===== src/rtl/muldiv_unit.sv =====
// RV32M multiply/divide unit: iterative shift-add multiply and restoring
// divide, one bit per cycle, with a single registered write-back cycle.
//
// state | meaning
// IDLE  | waiting for start; operands captured on accept
// MUL   | 32 shift-add iterations, then sign fix and result select
// DIV   | 32 restoring-divide iterations (or immediate exit for /0 and overflow)
// DONE  | one-cycle write-back pulse on done/rd_address/rd_data
module muldiv_unit (
   input  logic        clk,
   input  logic        rst_n,
   input  logic        start,
   input  logic        flush,
   input  logic [2:0]  funct3,
   input  logic [31:0] rs1_data,
   input  logic [31:0] rs2_data,
   input  logic [4:0]  rd_in,
   output logic        busy,
   output logic        done,
   output logic [4:0]  rd_address,
   output logic [31:0] rd_data
);

   typedef enum logic [1:0] {S_IDLE, S_MUL, S_DIV, S_DONE} state_t;

   state_t      state_q, state_d;

   logic [2:0]  op_q;
   logic [4:0]  rd_q;
   logic [31:0] a_raw_q;
   logic [63:0] acc_q;      // mul: running product; div: {remainder, quotient}
   logic [63:0] sh_a_q;     // mul: shifted multiplicand magnitude
   logic [31:0] sh_b_q;     // mul: multiplier magnitude; div: divisor magnitude
   logic [5:0]  cnt_q;      // iterations remaining
   logic        neg_q_q;    // negate product / quotient
   logic        neg_r_q;    // negate remainder
   logic        div0_q;
   logic        ovf_q;

   logic        done_d;
   logic [4:0]  rd_address_d;
   logic [31:0] rd_data_d;

   logic        a_signed, b_signed, a_neg, b_neg;
   logic [31:0] a_mag, b_mag;
   logic        accept;

   logic [32:0] div_trial, div_diff;
   logic [63:0] prod_s;
   logic [31:0] quot_s, rem_s;
   logic [31:0] mul_result, div_result;

   // operand sign handling at capture time
   always_comb begin
      a_signed = funct3[2] ? ~funct3[0] : (funct3[1:0] != 2'b11);
      b_signed = funct3[2] ? ~funct3[0] : ~funct3[1];
      a_neg    = a_signed & rs1_data[31];
      b_neg    = b_signed & rs2_data[31];
      a_mag    = a_neg ? (32'd0 - rs1_data) : rs1_data;
      b_mag    = b_neg ? (32'd0 - rs2_data) : rs2_data;
      accept   = (state_q == S_IDLE) && start && !flush;
   end

   // restoring divide step and final result formation
   always_comb begin
      div_trial  = acc_q[63:31];
      div_diff   = div_trial - {1'b0, sh_b_q};
      prod_s     = neg_q_q ? (64'd0 - acc_q) : acc_q;
      quot_s     = neg_q_q ? (32'd0 - acc_q[31:0]) : acc_q[31:0];
      rem_s      = neg_r_q ? (32'd0 - acc_q[63:32]) : acc_q[63:32];
      mul_result = (op_q[1:0] == 2'b00) ? prod_s[31:0] : prod_s[63:32];
      if (div0_q)
         div_result = op_q[1] ? a_raw_q : 32'hFFFF_FFFF;
      else if (ovf_q)
         div_result = op_q[1] ? 32'd0 : 32'h8000_0000;
      else
         div_result = op_q[1] ? rem_s : quot_s;
   end

   // state register
   always_ff @(posedge clk or negedge rst_n) begin
      if (!rst_n) state_q <= S_IDLE;
      else        state_q <= state_d;
   end

   // next state and write-back values (registered below)
   always_comb begin
      state_d      = state_q;
      done_d       = 1'b0;
      rd_address_d = 5'd0;
      rd_data_d    = 32'd0;
      if (flush) begin
         state_d = S_IDLE;
      end else begin
         case (state_q)
            S_IDLE: if (start) state_d = funct3[2] ? S_DIV : S_MUL;
            S_MUL: begin
               if (cnt_q == 6'd0) begin
                  state_d      = S_DONE;
                  done_d       = 1'b1;
                  rd_address_d = rd_q;
                  rd_data_d    = mul_result;
               end
            end
            S_DIV: begin
               if (div0_q || ovf_q || cnt_q == 6'd0) begin
                  state_d      = S_DONE;
                  done_d       = 1'b1;
                  rd_address_d = rd_q;
                  rd_data_d    = div_result;
               end
            end
            S_DONE:  state_d = S_IDLE;
            default: state_d = S_IDLE;
         endcase
      end
   end

   // operand capture and per-cycle iteration
   always_ff @(posedge clk or negedge rst_n) begin
      if (!rst_n) begin
         op_q    <= 3'd0;
         rd_q    <= 5'd0;
         a_raw_q <= 32'd0;
         acc_q   <= 64'd0;
         sh_a_q  <= 64'd0;
         sh_b_q  <= 32'd0;
         cnt_q   <= 6'd0;
         neg_q_q <= 1'b0;
         neg_r_q <= 1'b0;
         div0_q  <= 1'b0;
         ovf_q   <= 1'b0;
      end else if (accept) begin
         op_q    <= funct3;
         rd_q    <= rd_in;
         a_raw_q <= rs1_data;
         acc_q   <= funct3[2] ? {32'd0, a_mag} : 64'd0;
         sh_a_q  <= {32'd0, a_mag};
         sh_b_q  <= b_mag;
         cnt_q   <= 6'd32;
         neg_q_q <= a_neg ^ b_neg;
         neg_r_q <= a_neg;
         div0_q  <= funct3[2] && (rs2_data == 32'd0);
         ovf_q   <= funct3[2] && !funct3[0] && (rs1_data == 32'h8000_0000)
                    && (rs2_data == 32'hFFFF_FFFF);
      end else if (state_q == S_MUL && cnt_q != 6'd0) begin
         if (sh_b_q[0]) acc_q <= acc_q + sh_a_q;
         sh_a_q <= {sh_a_q[62:0], 1'b0};
         sh_b_q <= {1'b0, sh_b_q[31:1]};
         cnt_q  <= cnt_q - 6'd1;
      end else if (state_q == S_DIV && cnt_q != 6'd0 && !div0_q && !ovf_q) begin
         if (!div_diff[32]) acc_q <= {div_diff[31:0], acc_q[30:0], 1'b1};
         else               acc_q <= {div_trial[31:0], acc_q[30:0], 1'b0};
         cnt_q <= cnt_q - 6'd1;
      end
   end

   // registered write-back outputs
   always_ff @(posedge clk or negedge rst_n) begin
      if (!rst_n) begin
         done       <= 1'b0;
         rd_address <= 5'd0;
         rd_data    <= 32'd0;
      end else begin
         done       <= done_d;
         rd_address <= rd_address_d;
         rd_data    <= rd_data_d;
      end
   end

   assign busy = (state_q != S_IDLE);

endmodule


===== config.mk =====
export PLATFORM = ihp-sg13g2
export DESIGN_NAME = muldiv_unit
export DESIGN_NICKNAME = d
export VERILOG_FILES = /design/src/rtl/muldiv_unit.sv
export SDC_FILE = /design/constraint.sdc
export NUM_CORES = 1
export LEC_CHECK = 0
export BUFFER_PORTS_ARGS = -buffer_cell sg13g2_buf_2
export CORE_MARGIN = 25
export CORE_UTILIZATION = 61
export DETAILED_ROUTE_END_ITERATION = 16
export PLACE_DENSITY = 0.8
export SLEW_MARGIN = 15
export SYNTH_ARGS = -nofsm -noshare
export SYNTH_HDL_FRONTEND = slang
export SYNTH_SLANG_ARGS = --single-unit

===== constraint.sdc =====
create_clock -name clk -period 6.4 [get_ports clk]
set_input_delay 0.64 -clock clk [delete_from_list [all_inputs] [get_ports clk]]
set_output_delay 0.64 -clock clk [all_outputs]
set_load 0.01 [all_outputs]

==> results of run 1 <==
metrics by stage:
stage	cells	util [%]	hold WS (ns)	setup WS (ns)	power, W
3_3_place_gp	3048	62.2	0.261	3.07	0.00630
6_report	3091	64.9	0.273	3.04	0.00787
2_1_floorplan	3021	-	0.254	3.41	0.00569
4_1_cts	3091	64.9	0.274	3.11	0.00777
3_5_place_dp	3048	62.2	0.268	3.07	0.00642
5_1_grt	3091	64.9	0.289	2.81	0.00827
per-layer routing:
| metal | vias up | wire [um] | global-route usage (%) |
|---|---|---|---|
| Metal1 | 10500 | - | - |
| Metal2 | 10100 | 43700 | 31.8 |
| Metal3 | 1274 | 41700 | 20.2 |
| Metal4 | 46 | 8920 | 1.02 |
| Metal5 | - | 460 | 0 |
cells by family after synthesis:
logic type / Yosys count / share of synthesized area (%)
multiplexers: 65 / 3.02
flip-flops: 249 / 31.2
AND/OR/NAND/NOR: 1020 / 22.3
buffers and inverters: 484 / 9.26
AO/OA/AOI/OAI: 877 / 22.0
XOR/XNOR: 326 / 12.1
worst paths after layout:
check	slack [ns]	endpoint	cells after the start	startpoint
worst max-delay path	3.04	rd_data[31]	18	acc_q[32]
worst min register to register	0.27	rd_address[0]	1	rd_q[0]
max in group asynchronous	4.17	a_raw_q[3]	8	rst_n
worst min-delay path	0.27	rd_address[0]	1	rd_q[0]
worst max register to register	3.04	rd_data[31]	18	acc_q[32]
min in group asynchronous	0.58	sh_a_q[55]	1	rst_n
sequential cells by signal, summed over array words and instances, names as in the netlist, 5 cells and up:
name / cells
rd_data: 32
acc_q: 64
a_raw_q: 32
sh_a_q: 64
sh_b_q: 32
cnt_q: 6
rd_q: 5
rd_address: 5
critical path: stages (launching register included):
cell and delay [ns]:
dfrbpq_1 0.24, buf_1 0.18, or4_1 0.29, nor4_2 0.27, nand4_1 0.32, nand2b_1 0.20, nand2b_1 0.15, nand2b_1 0.16
nand2b_1 0.15, nand2b_1 0.15, nand2b_2 0.17, nor3_2 0.16, nor2b_1 0.21, nand2b_1 0.12, xnor2_1 0.10, a221oi_1 0.09
nor3_1 0.13, a21oi_1 0.06, nor2_1 0.09
synth_stat cells, types with 33 or more instances:
library cell    n
buf_2          53
xnor2_1       212
and2_1         52
dfrbpq_1      249
nor2_1        219
a22oi_1        52
a221oi_1       56
a21o_1         67
xor2_1        114
nand3_1        57
mux2_1         65
nor2b_1        33
nor3_1         73
nand2b_1       72
buf_1         304
nand2_1       360
o21ai_1       415
a21oi_1       285
inv_1         101
or2_1          34
final cells by class:
type / count / area, um2
clock buffer: 42 / 1710
clock inverter: 1 / 5.44
fill: 3258 / 22100
inverter: 102 / 557
multi-input combinational: 2288 / 23200
sequential: 249 / 12200
timing repair buffer: 409 / 3180
report_power, final:
part | internal (W) | switching [W]
clock network | 0.000852 | 0.000484
registers | 0.00267 | 0.000392
logic | 0.00139 | 0.00208
==> results by group, run 1 <==
Run status
  – Status: completed

Floorplan
  – Well Taps: 0
  – IO Count: 115
  – Core area: 0.0630 mm2
  – Num rows: 66
  – Initial Util: 62.0%
  – Area of the die: 0.0918 mm2
  – Die X: 303 um
  – Die Y-Extent: 303 um

STA
  – Worst-Margin Slew: 0.777 ns
  – Setup tns final: 0 ns
  – Fin crit share: 52.6%
  – RSZ-0062 raised after global routing: false
  – Max-slew headroom: 69.0%
  – Min Tclk post-route: 3.36 ns
  – Peak Freq: approximately 0.30 GHz
  – Final max-slew violation count: 0
  – Hold Violations, Final: 0
  – Final setup violating endpoints: 0
  – Clock skew: 0.0128 ns
  – Max-fanout violation count: 0

Clock network
  – CTS tree: built
  – Hold Buf Count CTS: 0
  – Post-CTS Setup Inserts: 0
  – Clock root cell: buf_8
  – Clock Latency Late Sink: ~0.31 ns
  – Max Root-Sink Buffers: 3
  – Resize count post-CTS: 0
  – Clock sinks: 249
  – Worst-path clk slew: 0.02 ns
  – CTS buffer count: 41
  – H-tree levels: 3

Setup path
  – Crit. End Element: register
  – CP required: 6.57 ns
  – Worst Setup Start Kind: register
  – Max FO, Critical Path: 8
  – CP arrival: between 3 and 4 ns
  – WS Path Type: register to register

Synthesis
  – Post-synth top area share: between 30% and 40%
  – Synth cell types: 36
  – Syn_nets: 3097
  – Cell Area, Synth: 0.0391 mm2
  – Cells after synthesis: slightly above 3000
  – Post-synth top flop: dfrbpq_1
  – #FFs+latches synth: 249
  – Area leader, netlist: dfrbpq_1
  – Synth area leaders: dfrbpq_1, o21ai_1, xnor2_1
  – Sequential area share after synthesis: 31.2%
  – Ys Warns: 1
  – Mapped Avg Cell Area: between 10 and 15 um2

Global route
  – Initial antenna violation count: 0
  – Largest net degree at the start of global routing: 9
  – First-pass GRT wire length: about 140 mm
  – Number of global-route vias before repair: 20200
  – Total Routing Usage GR: 12.9%
  – Total gr overflow: 0

Detailed routing
  – Total number of vias: around 22000
  – WL per Instance: slightly above 30 um
  – Vias per cell: 7.07
  – Antenna Violating Nets Remaining: 0
  – DR pass1 iterations: 5
  – Drt initial violations: just over 2000
  – DRC Markers: 0
  – Drt total wl: 94.8 mm

Finish
  – Most common cell after layout, fill and taps aside: o21ai_1
  – Fin nets: 3167
  – Synthesis-to-finish area growth: 4.69%
  – Most frequent cells in the layout: o21ai_1, nand2_1, buf_1, a21oi_1, dfrbpq_1
  – Share of cells above drive strength 1: 6.02%
  – Post-Layout Inst Area: about 0.041 mm2
  – # diodes: 0

Power and ir drop
  – Static Leak: 1600 nW
  – PD cells: 192 mW/mm2
  – Peak VDD IR: 2.68 mV

Run
  – Max_cap viols: 0

Place
  – Placer Congestion: 0.546
  – Dpl hpwl: 76.6 mm
  – Placement Cell Area: roughly 0.04 mm2
  – Count of input and output buffers: 114

Hold path
  – Type of the most critical hold path: register to register
Note: power is estimated with default switching activity, not from simulation.
==> run 2: changes to the inputs <==
- ABC_AREA: default -> 1
- PLACE_DENSITY: 0.8 -> 0.81
- clock period: 6.4 -> 3.5 ns (I/O delays scaled with it)
==> run 2 against run 1 <==
The run now ends with setup timing unresolved. Count of clock-buffer cells in the layout is the same. First-iteration DRC count grew 41%. Combinational power grew to 3.2 times the previous value. Hold slack got worse by 0.028 ns. Largest power group unchanged. Highest routed layer unchanged.
==> results by group, run 2 <==
Floorplan
  – Area of the die: 0.0892 mm2 (-2.9%)
  – Core area: 0.0610 mm2 (-3.2%)
  – Well Taps: 0 (unchanged)
  – Die Y-Extent: 299 um (-1.4%)
  – Initial Util: 61.9% (-0.13 points)
  – Die X: 299 um (-1.4%)
  – IO Count: 115 (unchanged)
  – Num rows: 65 (-1.5%)

Power and ir drop
  – Flop pwr share: 31.7% (-7.2 points)
  – Static Leak: 1320 nW (-18%)
  – Comb power frac: 55.7% (+12 points)
  – Peak VDD IR: 12.2 mV (+360%)
  – Clock share of power: 12.5% (-4.5 points)
  – PD cells: 441 mW/mm2 (+130%)
  – Switching power: 0.00844 W (+190%)
  – Internal: 0.0114 W (+130%)
  – Sw Share: 42.5% (+4.9 points)

STA
  – Worst-Margin Slew: 0.642 ns (-0.135 ns)
  – Max-slew headroom: 74.4% (+5.4 points)
  – Final setup violating endpoints: 75 (+75)
  – Min Tclk post-route: 4.02 ns (+0.652 ns)
  – Worst setup margin: -0.515 ns (-3.55 ns)
  – Hold_ws: 0.245 ns (-0.0283 ns)
  – Clock skew: 0.00911 ns (-0.00369 ns)
  – Peak Freq: 0.249 GHz (-16%)
  – Max-fanout violation count: 0 (unchanged)
  – RSZ-0062 raised after global routing: true
  – Fin crit share: 115% (+62 points)
  – Final max-slew violation count: 0 (unchanged)
  – Hold Violations, Final: 0 (unchanged)

Detailed routing
  – Drt total wl: 111 mm (+17%)
  – WL per Instance: 29.1 um (-5.2%)
  – Vias per cell: 6.80 (-3.9%)
  – DRC Markers: 0 (unchanged)
  – Antenna Violating Nets Remaining: 0 (unchanged)
  – Drt initial violations: 2848 (+41%)
  – Total number of vias: 26000 (+19%)
  – DR pass1 iterations: 5 (unchanged)

Place
  – Dpl hpwl: 74.4 mm (-2.8%)
  – Count of input and output buffers: 114 (unchanged)
  – Placement Cell Area: 0.0388 mm2 (-0.87%)
  – Worst slack, placed: -0.278 ns (-3.35 ns)
  – Placer Congestion: 0.552 (+1.2%)
  – Cell count after placement: 3333 (+9.4%)

Setup path
  – Slowest cell on the critical path: dfrbpq_2
  – Crit path top cell by count: buf_1
  – Worst R2R Setup Slack: -0.52 ns (-3.55 ns)
  – Launching point of the worst reg2reg path: acc_q[32]
  – Max FO, Critical Path: 3 (-5)
  – WS Path Type: register to register
  – CP arrival: 4.18 ns (+0.65 ns)
  – CP peak stage delay: 0.25 ns (-0.07 ns)
  – Worst Setup Start Kind: register
  – CP required: 3.67 ns (-2.90 ns)
  – R2R depth: 47 (+29)
  – Worst reg2reg endpoint: acc_q[39]
  – Crit. End Element: register

Synthesis
  – Mapped Avg Cell Area: 12.2 um2 (-5.5%)
  – Sequential area share after synthesis: 32.3% (+1.1 points)
  – #FFs+latches synth: 249 (unchanged)
  – Synth cell types: 38 (+5.6%)
  – Syn_nets: 3165 (+2.2%)
  – Ys Warns: 1 (unchanged)
  – Most frequent cell after synthesis: nand2_1
  – Cells after synthesis: 3089 (+2.3%)
  – Synth area leaders: dfrbpq_1, o21ai_1, nand2_1
  – Post-synth top area share: 32.3% (+1.1 points)
  – Cell Area, Synth: 0.0377 mm2 (-3.4%)
  – Commonest cells in the netlist: nand2_1, o21ai_1, inv_1
  – Post-synth top flop: dfrbpq_1
  – Area leader, netlist: dfrbpq_1

Finish
  – Fin nets: 3896 (+23%)
  – Most common cell after layout, fill and taps aside: buf_1
  – Final Core Density: 73.9% (+9.0 points)
  – FF/Latch Area: 0.0122 mm2 (about the same)
  – Post-Layout Inst Area: 0.0451 mm2 (+10%)
  – Leading registers by flop count: acc_q: 64 flops, sh_a_q: 64 flops
  – Finished Layout Cells: 3820 (+24%)
  – Share of cells above drive strength 1: 14.2% (+8.2 points)
  – Multi-input logic area: 0.0212 mm2 (-9.0%)
  – # fillers: 2728 (-16%)
  – Most frequent cells in the layout: buf_1, o21ai_1, nand2_1, inv_1, nor2_1
  – Synthesis-to-finish area growth: 19.4%
  – # diodes: 0 (unchanged)

Clock network
  – CTS buffer count: 41 (unchanged)
  – H-tree levels: 3 (unchanged)
  – Clock root cell: buf_8
  – Clock Latency Late Sink: 0.30 ns (about the same)
  – Worst-path clk slew: 0.03 ns (about the same)
  – Clock sinks: 249 (unchanged)
  – Hold Buf Count CTS: 0 (unchanged)
  – CTS tree: built
  – Max Root-Sink Buffers: 3 (unchanged)

Global route
  – Number of global-route vias before repair: 22000 (+9.0%)
  – First-pass GRT wire length: 149 mm (+4.1%)
  – Largest net degree at the start of global routing: 9 (unchanged)
  – Total Routing Usage GR: 13.9% (+0.97 points)
  – Total gr overflow: 0 (unchanged)
  – Initial antenna violation count: 0 (unchanged)

Hold path
  – Type of the most critical hold path: primary input to register
  – Endpoint, Worst Hold: sh_b_q[31]
  – Hold_sp: rs2_data[31]
  – Hold depth: 3 (+2)

Run status
  – Failing checks: setup timing
  – Status: finished, violations left

Run
  – Max_cap viols: 0 (unchanged)
run 2: cell count changes after synthesis, moves of 37 or more:
| cell | delta |
|---|---|
| inv_1 | +232 |
| buf_1 | -162 |
| xnor2_1 | -108 |
| nand3_1 | +107 |
| nor2_1 | +103 |
| xor2_1 | -96 |
| nand2_1 | +82 |
| nand2_2 | +70 |
| mux2_1 | -57 |
| inv_2 | +51 |
| a221oi_1 | -44 |
| buf_2 | -42 |
| and2_1 | -37 |
run 2: cell type report:
class | count | share of cell area, %
Clock buffer | 42 | 3.79
Timing Repair Buffer | 893 | 16.6
Inverter | 397 | 5.49
Clock inverter | 1 | 0.0121
Sequential cell | 249 | 27.1
Multi-Input combinational cell | 2238 | 47.0
run 2: logic make-up after synthesis:
logic type                count (synthesis)  synth area share, %
and+or+nand+nor                        1269                 27.9
AOI/OAI and AO/OA                       839                 21.5
buffers and inverters                   602                 13.2
DFF                                     249                 32.3
xor gates and xnor gates                122                 4.69
muxes                                     8                0.385
run 2: critical path, delay by kind of cell (launching register included):
kind | cells | cell delay, ns
and+or+nand+nor | 8 | 0.58
AOI/OAI and AO/OA | 4 | 0.30
buffers and inverters | 35 | 2.72
DFF | 1 | 0.25
run 2: metrics by stage:
stage,power [W],setup TNS (ns)
floorplan,0.0127,0
global placement,0.0143,-0.243
detailed placement,0.0146,-7.96
CTS,0.0177,0
global route,0.0208,-35.35
finish,0.0199,-16.01
run 2: what timing repair did:
| item | CTS | global route |
|---|---|---|
| pin swaps | 13 | 94 |
| setup buffers | 170 | 327 |
| resized for setup | 12 | 196 |
| setup endpoints to repair | 52 | 80 |
run 2: how the worst max path moves through the flow:
stage                   start        end  cells after the start
finish              acc_q[32]  acc_q[39]                     47
global route        acc_q[32]  acc_q[39]                     47
CTS                 acc_q[32]  acc_q[36]                     42
detailed placement  acc_q[32]  acc_q[35]                     42
global placement    acc_q[32]  acc_q[35]                     42
floorplan           acc_q[32]  acc_q[44]                     43
run 2: per-layer routing:
layer	up-vias	part of all wire, %	track usage, %	wire length, um
Metal1	11700	-	-	-
Metal4	128	16	1.86	18000
Metal5	-	0.70	0	782
Metal3	2302	40	21.5	44700
Metal2	11800	43	33.7	47600
run 2: power groups by stage:
| stage | Sequential, W | Combinational (W) | Clock, W |
|---|---|---|---|
| after floorplan | 0.00586 | 0.00686 | 0 |
| after global placement | 0.00623 | 0.00805 | 0 |
| after detailed placement | 0.00626 | 0.00838 | 0 |
| after CTS | 0.00625 | 0.00900 | 0.00245 |
| after global routing | 0.00638 | 0.0119 | 0.00257 |
| final | 0.00630 | 0.0111 | 0.00249 |
==> run 3: changes to the inputs <==
- CTS_CLUSTER_SIZE: default -> 5
- SKIP_CTS_REPAIR_TIMING: default -> 1
==> run 3 against run 2 <==
Largest power group unchanged. First-iteration DRC count is 11% lower. Non-clock buffer count is 181 lower. Sequential power barely moved. Routed wire length is 5.2% lower. Cell count shrank 4.1%. Clock power up 45%. Flip-flop and latch count stayed put. Combinational power is 10% lower. Worst setup slack better by 0.19 ns. Highest routed layer unchanged. Count of clock-buffer cells in the layout is 23 higher. The flow still finishes with violations (setup timing). Hold slack lost 0.033 ns. Utilization is 0.59 points lower.
==> results by group, run 3 (same netlist as run 2, synthesis figures left out) <==
Run status
  – Status: finished, violations left
  – Failing checks: setup timing

Power and ir drop
  – Peak VDD IR: 14.3 mV (+17%)
  – Flop pwr share: 31.7% (about the same)
  – Internal: 0.0117 W (+2.8%)
  – Clock share of power: 18.1% (+5.6 points)
  – Static Leak: 1360 nW (+3.0%)
  – Total power draw: 0.0199 W (about the same)
  – Comb power frac: 50.2% (-5.5 points)
  – PD cells: 444 mW/mm2 (+0.81%)
  – Sw Share: 40.9% (-1.6 points)
  – Switching power: 0.00812 W (-3.8%)

STA
  – Fin crit share: 109% (-5.3 points)
  – Min Tclk post-route: 3.83 ns (-0.185 ns)
  – Worst-Margin Slew: 0.629 ns (-0.0128 ns)
  – Final max-slew violation count: 0 (unchanged)
  – Worst setup margin: -0.330 ns (+0.185 ns)
  – Hold_ws: 0.212 ns (-0.0331 ns)
  – Peak Freq: 0.261 GHz (+4.8%)
  – Max-slew headroom: 74.9% (+0.51 points)
  – RSZ-0062 raised after global routing: true
  – Final setup violating endpoints: 55 (-27%)
  – Max-fanout violation count: 0 (unchanged)
  – Hold Violations, Final: 0 (unchanged)
  – Clock skew: 0.0193 ns (+0.0102 ns)

Setup path
  – Worst R2R Setup Slack: -0.33 ns (+0.19 ns)
  – Slowest cell on the critical path: dfrbpq_2
  – CP peak stage delay: 0.24 ns (about the same)
  – Max FO, Critical Path: 3 (unchanged)
  – Crit path top cell by count: buf_1
  – CP required: 3.70 ns (+0.03 ns)
  – Crit. End Element: register
  – CP arrival: 4.03 ns (-0.15 ns)
  – Worst Setup Start Kind: register
  – WS Path Type: register to register

Finish
  – # diodes: 0 (unchanged)
  – Synthesis-to-finish area growth: 18.5%
  – Most frequent cells in the layout: buf_1, o21ai_1, nand2_1, inv_1, nor2_1
  – Share of cells above drive strength 1: 15.4% (+1.2 points)
  – # fillers: 2721 (-0.26%)
  – Fin nets: 3733 (-4.2%)
  – Leading registers by flop count: acc_q: 64 flops, sh_a_q: 64 flops
  – FF/Latch Area: 0.0122 mm2 (unchanged)
  – Multi-input logic area: 0.0212 mm2 (+0.17%)
  – Most common cell after layout, fill and taps aside: buf_1

Floorplan
  – Well Taps: 0 (unchanged)
  – IO Count: 115 (unchanged)
  – Die Y-Extent: 299 um (unchanged)
  – Area of the die: 0.0892 mm2 (unchanged)
  – Core area: 0.0610 mm2 (unchanged)
  – Die X: 299 um (unchanged)
  – Initial Util: 61.9% (unchanged)
  – Num rows: 65 (unchanged)

Clock network
  – CTS buffer count: 59 (+44%)
  – Clock sinks: 249 (unchanged)
  – Max Root-Sink Buffers: 3 (unchanged)
  – Worst-path clk slew: 0.03 ns (about the same)
  – H-tree levels: 3 (unchanged)
  – Clock Latency Late Sink: 0.35 ns (+0.05 ns)
  – CTS tree: built
  – Clock root cell: buf_8

Detailed routing
  – Drt total wl: 105 mm (-5.2%)
  – Vias per cell: 6.75 (-0.68%)
  – DRC Markers: 0 (unchanged)
  – DR pass1 iterations: 5 (unchanged)
  – Antenna Violating Nets Remaining: 0 (unchanged)
  – WL Metal2: 46.6 mm (-2.1%)
  – Metal3 WL: 43.7 mm (-2.2%)
  – Length of routed Metal4 wiring: 14.5 mm (-19%)
  – WL per Instance: 28.8 um (-1.1%)
  – Drt initial violations: 2548 (-11%)
  – Total number of vias: 24700 (-4.8%)

Hold path
  – Type of the most critical hold path: primary input to register

Run
  – Max_cap viols: 0 (unchanged)

Global route
  – Total Routing Usage GR: 13.3% (-0.59 points)
  – Initial antenna violation count: 0 (unchanged)
  – Largest net degree at the start of global routing: 9 (unchanged)
  – First-pass GRT wire length: 143 mm (-3.7%)
  – Total gr overflow: 0 (unchanged)
  – Number of global-route vias before repair: 21300 (-3.2%)

Place
  – Count of input and output buffers: 114 (unchanged)
  – Placer Congestion: 0.552 (unchanged)
  – Dpl hpwl: 74.4 mm (unchanged)
[run 3: cell count changes in the layout (fill, tap and decap cells not counted), sizes merged]
cell,previous run,this run
buf,935,777
[run 3: power by group through the flow]
stage / Sequential (W) / Combinational [W] / Clock, W
3_5_place_dp: 0.00626 / 0.00838 / 0
5_1_grt: 0.00638 / 0.0107 / 0.00370
4_1_cts: 0.00625 / 0.00847 / 0.00356
2_1_floorplan: 0.00586 / 0.00686 / 0
6_report: 0.00630 / 0.00997 / 0.00360
3_3_place_gp: 0.00623 / 0.00805 / 0
[run 3: critical path, delay by kind of cell (launching register included)]
| family | cells | cell delay (ns) |
|---|---|---|
| simple gates | 8 | 0.54 |
| flops | 1 | 0.24 |
| compound gates | 5 | 0.45 |
| buf+inv | 31 | 2.24 |
| xor+xnor | 1 | 0.18 |
[run 3: worst paths after layout]
check                      cells past startpoint             to  startpoint
max                                           45      acc_q[40]   acc_q[32]
min                                            2    rd_data[31]       flush
max reg2reg                                   45      acc_q[40]   acc_q[32]
min reg2reg                                    1  rd_address[2]     rd_q[2]
max in group asynchronous                      5     sh_a_q[14]       rst_n
min in group asynchronous                      2      acc_q[46]       rst_n
[run 3: metal layers]
layer	track usage, %	vias up	share of wire (%)
Metal1	-	11400	-
Metal2	32.3	11200	44
Metal3	21.2	1981	41
Metal4	0.887	88	14
Metal5	0.0154	-	0.50
[run 3: area by class of cell]
type,count,area share [%]
clock buffers,65,6.16
clock inverters,1,0.0122
inverters,397,5.54
multi-input cells,2238,47.4
flip-flops and latches,249,27.3
repair buffers,712,13.5
[run 3: through the flow]
step | cells | utilization, % | setup slack, ns | setup TNS [ns] | instance area (um2)
after floorplan | 3089 | - | 0.362 | 0 | 37700
after global placement | 3333 | 63.7 | -0.0337 | -0.243 | 38800
after detailed placement | 3333 | 63.7 | -0.278 | -7.96 | 38800
after CTS | 3399 | 68.2 | -0.293 | -8.01 | 41600
after global routing | 3662 | 73.3 | -0.465 | -21.10 | 44700
final | 3662 | 73.3 | -0.330 | -5.11 | 44700
